File: src/rtl/fp_mul_round_pack.sv
// Normalize, round-to-nearest-even and pack an FP multiply product as IEEE single or half.
// Two register stages (latency 2, 1/cycle); in_ready falls only when both stages hold data and out_ready is low.
module fp_mul_round_pack #(
  parameter int MAX_EXP_SP = 254,
  parameter int MAX_EXP_HP = 30
) (
  input  logic        clk,
  input  logic        rst,
  input  logic        in_valid,
  output logic        in_ready,
  input  logic [48:0] in_mant,
  input  logic [8:0]  in_exp,
  input  logic        in_sign,
  input  logic [4:0]  in_flags,
  input  logic        in_mode,
  output logic        out_valid,
  input  logic        out_ready,
  output logic [31:0] out_result,
  output logic [4:0]  out_flags
);

  localparam logic [9:0] MAX_SP10 = 10'(MAX_EXP_SP);
  localparam logic [9:0] MAX_HP10 = 10'(MAX_EXP_HP);

  logic        s2_adv, s1_adv;
  logic        s1_valid;
  logic [46:0] s1_n;
  logic [9:0]  s1_e;
  logic        s1_sign, s1_mode, s1_zero;
  logic [4:0]  s1_flags;

  assign s2_adv   = !out_valid || out_ready;
  assign s1_adv   = !s1_valid || s2_adv;
  assign in_ready = s1_adv;

  // The leading one is implicit after normalization, so only the fraction bits below it are kept.
  always_ff @(posedge clk or posedge rst) begin
    if (rst) begin
      s1_valid <= 1'b0;
      s1_n     <= '0;
      s1_e     <= '0;
      s1_sign  <= 1'b0;
      s1_mode  <= 1'b0;
      s1_zero  <= 1'b0;
      s1_flags <= '0;
    end else if (s1_adv) begin
      s1_valid <= in_valid;
      if (in_valid) begin
        s1_n     <= in_mant[47] ? in_mant[46:0] : {in_mant[45:0], 1'b0};
        s1_e     <= in_mant[47] ? ({1'b0, in_exp} + 10'd1) : {1'b0, in_exp};
        s1_sign  <= in_sign;
        s1_mode  <= in_mode;
        s1_zero  <= (in_mant == '0);
        s1_flags <= in_flags;
      end
    end
  end

  logic [22:0] frac_t, frac_fin;
  logic [23:0] frac_sum;
  logic        guard, sticky, round_up, carry;
  logic [9:0]  e_rnd, max_e;
  logic [31:0] inf_v, nan_v, zero_v, res_d;
  logic [4:0]  flg_d;

  always_comb begin
    if (s1_mode) begin
      frac_t = s1_n[46:24];
      guard  = s1_n[23];
      sticky = |s1_n[22:0];
    end else begin
      frac_t = {13'b0, s1_n[46:37]};
      guard  = s1_n[36];
      sticky = |s1_n[35:0];
    end
    round_up = guard && (sticky || frac_t[0]);
    frac_sum = {1'b0, frac_t} + {23'b0, round_up};
    // A round-up that wraps the fraction lands exactly on the next power of two.
    carry    = s1_mode ? frac_sum[23] : frac_sum[10];
    frac_fin = carry ? '0 : frac_sum[22:0];
    e_rnd    = s1_e + {9'b0, carry};
    max_e    = s1_mode ? MAX_SP10 : MAX_HP10;

    inf_v  = s1_mode ? {s1_sign, 8'hFF, 23'h0} : {16'h0, s1_sign, 5'h1F, 10'h0};
    nan_v  = s1_mode ? 32'h7FC0_0000 : 32'h0000_7E00;
    zero_v = s1_mode ? {s1_sign, 31'h0} : {16'h0, s1_sign, 15'h0};

    res_d = s1_mode ? {s1_sign, e_rnd[7:0], frac_fin}
                    : {16'h0, s1_sign, e_rnd[4:0], frac_fin[9:0]};
    flg_d = {4'b0, guard | sticky};

    case (s1_flags)
      5'b00000: begin
        if (s1_zero) begin
          res_d = zero_v;
          flg_d = 5'b00000;
        end else if (e_rnd > max_e) begin
          res_d = inf_v;
          flg_d = 5'b01101;
        end
      end
      5'b10000, 5'b00011: begin
        res_d = zero_v;
        flg_d = 5'b00011;
      end
      5'b11111: begin
        res_d = inf_v;
        flg_d = 5'b01000;
      end
      5'b11000: begin
        res_d = inf_v;
        flg_d = 5'b01101;
      end
      default: begin
        res_d = nan_v;
        flg_d = 5'b10000;
      end
    endcase
  end

  always_ff @(posedge clk or posedge rst) begin
    if (rst) begin
      out_valid  <= 1'b0;
      out_result <= '0;
      out_flags  <= '0;
    end else if (s2_adv) begin
      out_valid <= s1_valid;
      if (s1_valid) begin
        out_result <= res_d;
        out_flags  <= flg_d;
      end
    end
  end

endmodule

File: config.mk
export PLATFORM = ihp-sg13g2
export DESIGN_NAME = fp_mul_round_pack
export DESIGN_NICKNAME = d
export VERILOG_FILES = /design/src/rtl/fp_mul_round_pack.sv
export SDC_FILE = /design/constraint.sdc
export NUM_CORES = 1
export LEC_CHECK = 0
export ABC_AREA = 1
export BUFFER_PORTS_ARGS = -buffer_cell sg13g2_buf_2
export CAP_MARGIN = 20
export CORE_MARGIN = 24
export CORE_UTILIZATION = 40
export CTS_BUF_LIST = sg13g2_buf_8
export DETAILED_ROUTE_END_ITERATION = 7
export PLACE_DENSITY = 0.59
export SETUP_SLACK_MARGIN = 0.5
export SYNTH_ARGS = -nofsm -noshare
export SYNTH_HDL_FRONTEND = slang
export SYNTH_SLANG_ARGS = --single-unit
File: constraint.sdc
create_clock -name clk -period 2.7 [get_ports clk]
set_clock_uncertainty 0.2 [all_clocks]
set_input_delay 0.405 -clock clk [delete_from_list [all_inputs] [get_ports clk]]
set_output_delay 0.405 -clock clk [all_outputs]
set_load 0.01 [all_outputs]
# Word-level counts from Yosys, hierarchy flattened
# Cells that the tools add are included.
# word_totals
reg_bits,104
latchBits,0
mem_bits_rw,0
mem_bits_ro,0
in_bits,69
output_inout_bits,39
wordCells,51
memories,0
# op_classes
addsub,3
mul,0
n_div,0
n_lt_le_gt_ge,1
n_eq_ne,4
n_shift,0
mux,18
bitwise,1
n_reduce_logical,14
# op_table
cell,count
2-to-1 mux 32 bit,5
one-hot mux 32 bit (3 select lines),1
logical NOT 49 bit,1
2-to-1 mux 47 bit,1
2-to-1 mux 23 bit,2
OR reduction 36 bit,1
2-to-1 mux 31 bit,1
adder 23 x 1 -> 24 bit,1
OR reduction 23 bit,1
one-hot mux 5 bit (4 select lines),1
"equality test 5 bit, second input constant",3
adder 10 x 1 -> 10 bit,1
"adder 9 x 1 -> 10 bit, second input constant",1
> comparator 10 x 8 -> 1 bit,1
2-to-1 mux 10 bit,1
2-to-1 mux 4 bit,2
2-to-1 mux 8 bit,1
"equality test 5 x 2 -> 1 bit, second input constant",1
logical NOT 5 bit,1
AND reduction 2 bit,2
OR reduction 2 bit,2
logical OR 1 bit,3
2-to-1 mux 1 bit,3
logical NOT 1 bit,2
other kinds (2),2

# Longest topological paths before layout
# Gate-level depths: netlist (run 1).
# depth
depth_word,11
depth_mapped,25
depth_no_buf,24

# Worst setup path before layout (run 1)
# Ideal clock, no wire load.
# synth_timing
path_type,reg-to-reg
from,register s1_mode
to,register out_result[6]
setup_time_ps,127
arrival_time_ps,2568
required_ps,2373
path_slack_ps,-195
path_stages_with_launch,23
n_path_buf,2
synth_period_minus_slack_ps,2895
path_cell_list,dfrbpq_1 > buf_16 > nand2_1 > nand2_2 > nand2_2 > nor3_2 > nand4_1 > nor3_2 > nand4_1 > nor3_2 > nand4_1 > nand2_2 > nand4_1 > nor2_2 > nand2_2 > nand2_2 > nand2_2 > a21oi_2 > nand2_2 > inv_8 > nand2_2 > buf_8 > o21ai_1
# synth_via
elab_chain_len,10
elab_cells_between_ends,15
cone_classes,add/sub (2); order compare (1); mux (10); reduce/logical (2)
# synth_lines
item,line,source
start: declaration,29,"logic s1_sign, s1_mode, s1_zero;"
start signal: assignment,52,s1_mode <= in_mode;
2-to-1 mux 1 bit / 2-to-1 mux 23 bit (equally long branches),67,if (s1_mode) begin
logical OR 1 bit,76,round_up = guard && (sticky || frac_t[0]);
logical AND 1 bit,76,
adder 23 x 1 -> 24 bit,77,"frac_sum = {1'b0, frac_t} + {23'b0, round_up};"
2-to-1 mux 1 bit,79,carry = s1_mode ? frac_sum[23] : frac_sum[10];
adder 10 x 1 -> 10 bit / 2-to-1 mux 23 bit (equally long branches),"81, 80",
> comparator 10 x 8 -> 1 bit / 2-to-1 mux 32 bit (equally long branches),"97, 88",
2-to-1 mux 32 bit *,97,end else if (e_rnd > max_e) begin
2-to-1 mux 32 bit *,94,if (s1_zero) begin
one-hot mux 32 bit (3 select lines) *,92,case (s1_flags)
end signal: assignment,129,out_result <= res_d;
end: declaration,18,"output logic [31:0] out_result,"
# Every way passes the cells marked *; elsewhere a longest branch is shown, timed or not.
# A chain may end at the register's enable or synchronous reset.

# Worst setup path in the final report (run 1)
# layout_timing
from,register s1_mode
to,register out_result[20]
# The elaborated chain is that of the path after synthesis.

==> out/results.ini, run 1 <==
[run_status]
run_status=finished with violations
violations=fanout limit, setup timing

[placed_design]
dpl.hpwl_mm=19.67
dp.cells=920
routabilityCongestion=0.5424
port_buffers=107

[sta]
final-hold-violation-count=0
tns_ns=-0.7960
slew_viol_final=0
period_needed_ns=2.762
finalSetupViolations=28
worst-slew-pin-transition_ns=0.3224
finalCritPeriodShare_pct=102.3
setup_ws_ns=-0.06175
slew_headroom_pct=87.14
drv_fanout=1
rsz0062_at_grt=yes
max_freq_mhz=362.1

[power_and_ir_drop]
ir_drop_mv=7.828
power.total_w=0.004055
pwr_density_cell_mw_per_mm2=317.5
p_leak_nw=881.4

[routing]
post_drt_wl_per_cell_um=24.30
viasPerCell=5.696
num_vias=5485
antenna_left=0
drt-total-wl_mm=23.40
dr.pass1.iters=4
drc_errors=0
drtIter0Drc=270

[global_routing]
grt_pass1_vias=5730
antenna_found_initial=0
grt-ovfl-total=0
grt_pass1_wl_mm=37.02
grt_max_degree=17
grt_use_total_pct=7.131

[yosys]
yosysSeqAreaShare_pct=47.47
synth_area_leaders=dfrbpq_1, nand2_1, o21ai_1
synth_warnings=1
synth_top_area_share_pct=47.47
synth_nets=826
yosysMostFrequentCell=nand2_1
synth-seq-cells=104
syn_area_mm2=0.01073
synth_cells=757
synth-main-ff-cell=dfrbpq_1
avgSynthCellArea_um2=14.18
synth_common_cells=nand2_1, inv_1, dfrbpq_1
yosysTopAreaCell=dfrbpq_1
ys_types=31

[clocking]
htree_num_levels=4
cts.sinks=104
cts_root_buffer=buf_8
clk_pin_slew_ns=0.03
clock_latency_ns=0.23
cts_made_buffers=17
cts_tree=built
cts_buffer_depth=2

[die]
dieHeight_um=211.8
die_w_um=211.8
placementRows=42
die-area_mm2=0.04486
ios=108
tap_cells=0
start_util_pct=41.30
core_region_area_mm2=0.02599

[critical_path]
endpoint_kind=register
crit_type=register to register
critPathArrivalTime_ns=2.66
cp_max_fo=8
cp.required_ns=2.60
worstRegToRegCells=23
critPathLaunchType=register

[final_layout]
stdcell_count=963
n_fill_cell=1593
final_nets=1026
drive_above_1_share_pct=17.13
num_antenna_cells=0
utilization_pct=49.14
area_growth_pct=18.99

[min_path]
hp-class=register to register
whs_path_depth=2

[run]
cap_violations=0

==> per-layer routing <==
| metal | track usage [%] | wire length (µm) | up-vias |
|---|---|---|---|
| Metal5 | 0 | 0 | - |
| Metal4 | 0 | 382 | 0 |
| Metal3 | 11.81 | 10860 | 75 |
| Metal2 | 17.27 | 12160 | 2445 |
| Metal1 | - | - | 2965 |
==> sequential cells by signal, summed over array words and instances (netlist names) <==
signal and cells:
s1_n 47, s1_flags 5, out_result 32, out_valid 1, s1_sign 1, s1_mode 1
s1_zero 1, out_flags 5, s1_valid 1, s1_e 10
==> report_power, final <==
group	internal, W	switching, W	total, W
logic	0.000319	0.000438	0.000757
registers	0.00237	0.0000933	0.00247
clock network	0.000468	0.000362	0.000831
==> worst paths after layout <==
kind / startpoint / to / slack [ns]
setup / recovery: s1_mode / out_result[20] / -0.06
hold / removal: out_result[7] / out_result[7] / 0.09
setup reg to reg: s1_mode / out_result[20] / -0.06
hold reg to reg: out_result[7] / out_result[7] / 0.09
max in group asynchronous: rst / s1_n[36] / 1.32
min in group asynchronous: rst / out_result[9] / 0.25
==> timing repair <==
action                                  4_1_cts  5_1_grt
setup buffers                                12        6
endpoints found under the setup margin       34       34
hold buffers                                  0        0
gates resized for setup                      14        1
pin swaps                                     7        5
==> kinds of logic after synthesis <==
kind of cell,after synthesis,share of synthesized area [%]
xor gates and xnor gates,18,2.435
AOI/OAI and AO/OA,164,14.20
buffers and inverters,144,8.775
DFF,104,47.47
and+or+nand+nor,306,23.57
muxes,21,3.550
==> layout make-up <==
class	instances	area, µm²	share of cell area (%)
clock inverters	8	43.55	0.3410
clock buffers	17	401.0	3.140
repair buffers	214	1843	14.44
multi-input cells	509	4737	37.10
flip-flops and latches	104	5097	39.91
inverters	111	647.7	5.072
==> worst max-delay path, stage by stage (launching register included) <==
cell,delay [ns]
dfrbpq_2,0.18
buf_8,0.09
inv_16,0.03
buf_16,0.06
o21ai_1,0.08
nor3_2,0.12
nand4_1,0.18
nor3_2,0.12
nand4_1,0.16
nor3_2,0.12
nand4_1,0.16
nand2_2,0.08
nand3_1,0.09
nor2b_1,0.11
buf_1,0.10
nand2_2,0.06
nand3_1,0.05
nand2_1,0.07
a21oi_2,0.08
nand2_2,0.13
inv_8,0.04
nand2_2,0.08
buf_2,0.12
o21ai_1,0.10
==> placed cells by master, fill, tap and decap left out <==
cell      instances
inv_1           116
buf_2           112
a21o_1            4
nand2_2          21
inv_2             1
nand3_1          26
buf_8            20
nor3_2            3
nor2_1           66
a22oi_1           9
xnor2_1          17
nor3_1            6
nor2b_1           7
nor2_2            2
and2_1            2
buf_1            98
inv_16            1
dfrbpq_2          1
or3_1             1
nor4_1           16
nand2b_1         12
inv_8             1
or2_1             1
nand3b_1          2
nand2_1         124
buf_16            1
xor2_1            1
mux2_1           21
dfrbpq_1        103
o21ai_1          86
nand4_1          17
a21oi_1          63
a21oi_2           2
==> stage by stage <==
step | setup slack, ns | hold slack (ns) | cell area [µm²]
2_1_floorplan | -0.1790 | 0.06803 | 10750
3_3_place_gp | 0.04321 | 0.08102 | 12100
3_5_place_dp | -0.08765 | 0.08371 | 12100
4_1_cts | -0.003322 | 0.09421 | 12720
5_1_grt | -0.3339 | 0.1059 | 12770
6_report | -0.06175 | 0.08643 | 12770
Power figures use the tool's default switching activity.
==> run 2: changes to the inputs <==
- REMOVE_ABC_BUFFERS: not set -> 1
==> out/results.ini, run 2 (synthesis results as in run 1) <==
[run_status]
run_status=finished with violations  ; unchanged
violations=fanout limit, setup timing  ; unchanged

[final_layout]
largest-register=s1_n  ; unchanged
area_growth_pct=20.61  ; was 18.99%
num_antenna_cells=0  ; unchanged
drive_above_1_share_pct=18.67  ; was 17.13%
fin_area_mm2=0.01294  ; was 0.01277 mm²
final_nets=1038  ; was 1026
largest_reg_flops=47  ; unchanged
layout_common_cells=inv_1, nand2_1, buf_2  ; was nand2_1, inv_1, buf_2
largestRegisters=s1_n (47), out_result (32), s1_e (10)  ; unchanged

[critical_path]
crit_type=register to register  ; unchanged
endpoint_kind=register  ; unchanged
cp_max_fo=6  ; was 8
critPathArrivalTime_ns=2.67  ; was 2.66 ns
max_stage_delay_ns=0.20  ; was 0.18 ns
r2r_slack_ns=-0.07  ; was -0.06 ns
slowest_stage=dfrbpq_2  ; unchanged
crit_path_frequent_cell=nand2_2  ; unchanged
critPathLaunchType=register  ; unchanged
cp.required_ns=2.60  ; about the same

[routing]
dr.pass1.iters=4  ; unchanged
drc_errors=0  ; unchanged
viasPerCell=5.712  ; was 5.696
num_vias=5569  ; was 5485
drt-total-wl_mm=23.42  ; was 23.40 mm
post_drt_wl_per_cell_um=24.02  ; was 24.30 µm
drtIter0Drc=250  ; was 270
antenna_left=0  ; unchanged

[sta]
final-hold-violation-count=0  ; unchanged
slew_viol_final=0  ; unchanged
setup_ws_ns=-0.06728  ; was -0.06175 ns
max_freq_mhz=361.4  ; was 362.1 MHz
worst-slew-pin-transition_ns=0.3371  ; was 0.3224 ns
holdWs_ns=0.08845  ; was 0.08643 ns
period_needed_ns=2.767  ; was 2.762 ns
drv_fanout=1  ; unchanged
tns_ns=-1.105  ; was -0.7960 ns
slew_headroom_pct=86.56  ; was 87.14%
finalCritPeriodShare_pct=102.5  ; was 102.3%
rsz0062_at_grt=yes  ; unchanged
finalSetupViolations=27  ; was 28

[clocking]
cts.sinks=104  ; unchanged
cts_root_buffer=buf_8  ; unchanged
hold_buffers=0  ; unchanged
cts_buffer_depth=2  ; unchanged
htree_num_levels=4  ; unchanged
clock_latency_ns=0.24  ; was 0.23 ns
cts_made_buffers=17  ; unchanged
cts_tree=built  ; unchanged
clk_pin_slew_ns=0.03  ; about the same

[die]
placementRows=42  ; unchanged
dieHeight_um=211.8  ; unchanged
core_region_area_mm2=0.02599  ; unchanged
ios=108  ; unchanged
tap_cells=0  ; unchanged
die_w_um=211.8  ; unchanged
start_util_pct=41.30  ; unchanged
die-area_mm2=0.04486  ; unchanged

[placed_design]
port_buffers=107  ; unchanged
routabilityCongestion=0.5562  ; was 0.5424
dpl.hpwl_mm=19.40  ; was 19.67 mm
dp_slack_ns=-0.05855  ; was -0.08765 ns
place_area_mm2=0.01209  ; was 0.01210 mm²

[global_routing]
grt-ovfl-total=0  ; unchanged
antenna_found_initial=0  ; unchanged
grt_use_total_pct=6.966  ; was 7.131%
grt_max_degree=17  ; unchanged
grt_pass1_wl_mm=36.77  ; was 37.02 mm
grt_pass1_vias=5843  ; was 5730

[power_and_ir_drop]
power.total_w=0.004080  ; was 0.004055 W
ir_drop_mv=6.630  ; was 7.828 mV
pwr_density_cell_mw_per_mm2=315.2  ; was 317.5 mW/mm²
p_leak_nw=876.9  ; was 881.4 nW

[min_path]
hp-class=register to register  ; unchanged

[run]
cap_violations=0  ; unchanged

==> run 2: worst paths after layout <==
kind,start,endpoint,cells past startpoint
min in group asynchronous,rst,out_result[11],2
hold reg to reg,out_result[3],out_result[3],2
setup / recovery,s1_mode,out_result[16],25
max in group asynchronous,rst,out_valid,5
hold / removal,out_result[3],out_result[3],2
setup reg to reg,s1_mode,out_result[16],25
==> run 2: layout make-up <==
cell class	count	area (µm²)
inverters	111	647.7
clock buffers	17	401.0
repair buffers	226	1981
fillers	1570	13040
multi-input cells	509	4774
clock inverters	8	43.55
flip-flops and latches	104	5097
==> run 2: power breakdown <==
| part | total, W | internal (W) | switching, W |
|---|---|---|---|
| logic | 0.000769 | 0.000330 | 0.000439 |
| registers | 0.00247 | 0.00237 | 0.0000944 |
| clock network | 0.000842 | 0.000468 | 0.000374 |
| total | 0.00408 | 0.00317 | 0.000907 |
==> run 2: repair_timing <==
action	CTS	global route
endpoints found under the setup margin	34	34
hold endpoints to repair	0	0
pin swaps	6	6
setup buffers	26	6
resized for setup	18	17
==> run 2: critical path, delay by kind of cell, from the launching register on <==
kind,cells,cell delay [ns]
AND/OR/NAND/NOR,14,1.40
buffers and inverters,8,0.63
flip-flops,1,0.20
AO/OA/AOI/OAI,3,0.19
==> run 2: metrics by stage <==
| step | util [%] | cells |
|---|---|---|
| floorplan | - | 724 |
| global placement | 46.52 | 918 |
| detailed placement | 46.52 | 918 |
| CTS | 49.27 | 969 |
| global route | 49.81 | 975 |
| finish | 49.81 | 975 |
==> run 2: routing by layer <==
| metal | track usage, % | vias to the layer above | wire, µm |
|---|---|---|---|
| Metal1 | - | 2986 | - |
| Metal2 | 16.81 | 2491 | 12100 |
| Metal3 | 11.58 | 92 | 10910 |
| Metal4 | 0 | 0 | 415 |
| Metal5 | 0 | - | 0 |
==> run 3: changes to the inputs <==
- CORE_ASPECT_RATIO: not set -> 0.5
==> out/results.ini, run 3 (synthesis results as in run 1) <==
[run_status]
run_status=finished with violations  ; unchanged
violations=fanout limit, setup timing  ; unchanged

[clocking]
cts_buffer_depth=2  ; unchanged
clock_latency_ns=0.23  ; was 0.24 ns
hold_buffers=0  ; unchanged
clk_pin_slew_ns=0.03  ; about the same
htree_num_levels=4  ; unchanged
cts_root_buffer=buf_8  ; unchanged
cts_made_buffers=17  ; unchanged
cts.sinks=104  ; unchanged
cts_tree=built  ; unchanged

[sta]
period_needed_ns=2.921  ; was 2.767 ns
rsz0062_at_grt=yes  ; unchanged
finalSetupViolations=34  ; was 27
finalCritPeriodShare_pct=108.2  ; was 102.5%
final-hold-violation-count=0  ; unchanged
max_freq_mhz=342.3  ; was 361.4 MHz
setup_ws_ns=-0.2214  ; was -0.06728 ns
drv_fanout=1  ; unchanged
slew_headroom_pct=86.91  ; was 86.56%
holdWs_ns=0.08523  ; was 0.08845 ns
worst-slew-pin-transition_ns=0.3283  ; was 0.3371 ns
slew_viol_final=0  ; unchanged

[global_routing]
grt_pass1_wl_mm=37.61  ; was 36.77 mm
grt_max_degree=17  ; unchanged
grt_use_total_pct=7.023  ; was 6.966%
antenna_found_initial=0  ; unchanged
grt_pass1_vias=5863  ; was 5843
grt-ovfl-total=0  ; unchanged

[final_layout]
final_nets=1068  ; was 1038
layout_commonest_cell=buf_1
largest_reg_flops=47  ; unchanged
layout_common_cells=buf_1, nand2_1, inv_1  ; was inv_1, nand2_1, buf_2
area_growth_pct=22.16  ; was 20.61%
fin_area_mm2=0.01311  ; was 0.01294 mm²
largest-register=s1_n  ; unchanged
drive_above_1_share_pct=17.11  ; was 18.67%
num_antenna_cells=0  ; unchanged
utilization_pct=51.70  ; was 49.81%
n_fill_cell=1513  ; was 1570
largestRegisters=s1_n (47), out_result (32), s1_e (10)  ; unchanged

[run]
cap_violations=0  ; unchanged

[critical_path]
r2r_start=s1_mode  ; unchanged
max_stage_delay_ns=0.19  ; was 0.20 ns
slowest_stage=dfrbpq_1  ; was dfrbpq_2
crit_path_frequent_cell=buf_1  ; was nand2_2
r2r_slack_ns=-0.22  ; was -0.07 ns
endpoint_kind=register  ; unchanged
crit_type=register to register  ; unchanged
worstRegToRegCells=29  ; was 25
cp.required_ns=2.62  ; was 2.60 ns
cp_max_fo=6  ; unchanged
timing.rr.end=out_result[21]  ; was out_result[16]
critPathArrivalTime_ns=2.84  ; was 2.67 ns
critPathLaunchType=register  ; unchanged

[power_and_ir_drop]
pwr_density_cell_mw_per_mm2=311.6  ; was 315.2 mW/mm²
p_seq_share_pct=60.3  ; was 60.5%
combPwrFrac_pct=19.0  ; was 18.9%
p_leak_nw=826.4  ; was 876.9 nW
p_sw_share_pct=22.32  ; was 22.24%
p_clk_share_pct=20.7  ; was 20.6%
power.total_w=0.004085  ; was 0.004080 W
p_int_w=0.003173  ; was 0.003171 W
power.switching_w=0.0009118  ; was 0.0009075 W
ir_drop_mv=7.696  ; was 6.630 mV

[die]
start_util_pct=42.32  ; was 41.30%
core_region_area_mm2=0.02536  ; was 0.02599 mm²
ios=108  ; unchanged
tap_cells=0  ; unchanged
dieHeight_um=163.8  ; was 211.8 µm
placementRows=29  ; was 42
die_w_um=279.7  ; was 211.8 µm
die-area_mm2=0.04581  ; was 0.04486 mm²

[routing]
num_vias=5643  ; was 5569
antenna_left=0  ; unchanged
viasPerCell=5.615  ; was 5.712
drt-total-wl_mm=24.33  ; was 23.42 mm
dr.pass1.iters=4  ; unchanged
drc_errors=0  ; unchanged
drtIter0Drc=285  ; was 250
post_drt_wl_per_cell_um=24.21  ; was 24.02 µm

[min_path]
whs_path_depth=2  ; unchanged
hold_path_end=out_result[8]  ; was out_result[3]
hp-start=out_result[8]  ; was out_result[3]
hp-class=register to register  ; unchanged

[placed_design]
place_area_mm2=0.01213  ; was 0.01209 mm²
routabilityCongestion=0.4925  ; was 0.5562
port_buffers=107  ; unchanged
dpl.hpwl_mm=19.60  ; was 19.40 mm

run 3: metal layers:
metal	routed length, µm	vias up	global-route usage (%)
Metal4	802	0	0.07661
Metal1	-	3053	-
Metal2	13040	2481	17.46
Metal5	0	-	0
Metal3	10490	109	11.26
run 3: final cells by class:
type | instances | area [µm²] | share of cell area (%)
Inverter | 111 | 645.9 | 4.927
Timing Repair Buffer | 256 | 2183 | 16.65
Multi-Input combinational cell | 509 | 4743 | 36.17
Sequential cell | 104 | 5095 | 38.86
Clock inverter | 8 | 43.55 | 0.3321
Clock buffer | 17 | 401.0 | 3.058
run 3: stage by stage:
stage | setup TNS, ns | cells | setup WS, ns
finish | -3.394 | 1005 | -0.2214
global route | -10.91 | 1005 | -0.3938
floorplan | -16.99 | 724 | -0.4901
global placement | 0 | 923 | 0.06165
detailed placement | -0.2061 | 923 | -0.04414
CTS | -0.007770 | 1000 | -0.007770
run 3: worst max path at each step:
stage,slack [ns],startpoint,endpoint,cells past startpoint
3_3_place_gp,0.06,s1_mode,out_flags[2],24
4_1_cts,-0.008,s1_mode,out_result[3],22
6_report,-0.22,s1_mode,out_result[21],29
2_1_floorplan,-0.49,s1_mode,out_result[15],20
3_5_place_dp,-0.04,s1_mode,out_flags[2],24
5_1_grt,-0.39,s1_mode,out_result[13],31
run 3: what timing repair did:
| action | 4_1_cts | 5_1_grt |
|---|---|---|
| pin swaps | 10 | 14 |
| gates resized for setup | 18 | 9 |
| setup endpoints to repair | 34 | 34 |
| setup buffers | 52 | 5 |
run 3: power groups by stage:
stage                     clock, W  sequential (W)  combinational, W
after floorplan                  0         0.00250          0.000413
after global placement           0         0.00248          0.000730
after detailed placement         0         0.00248          0.000737
after CTS                 0.000870         0.00247          0.000771
after global routing      0.000925         0.00249          0.000874
final                     0.000847         0.00246          0.000775
run 3: worst max-delay path: cells and delay by family, from the launching register on:
kind | cells | cell delay [ns]
AND/OR/NAND/NOR | 10 | 1.15
AO/OA/AOI/OAI | 1 | 0.06
buffers and inverters | 18 | 1.21
flip-flops | 1 | 0.19
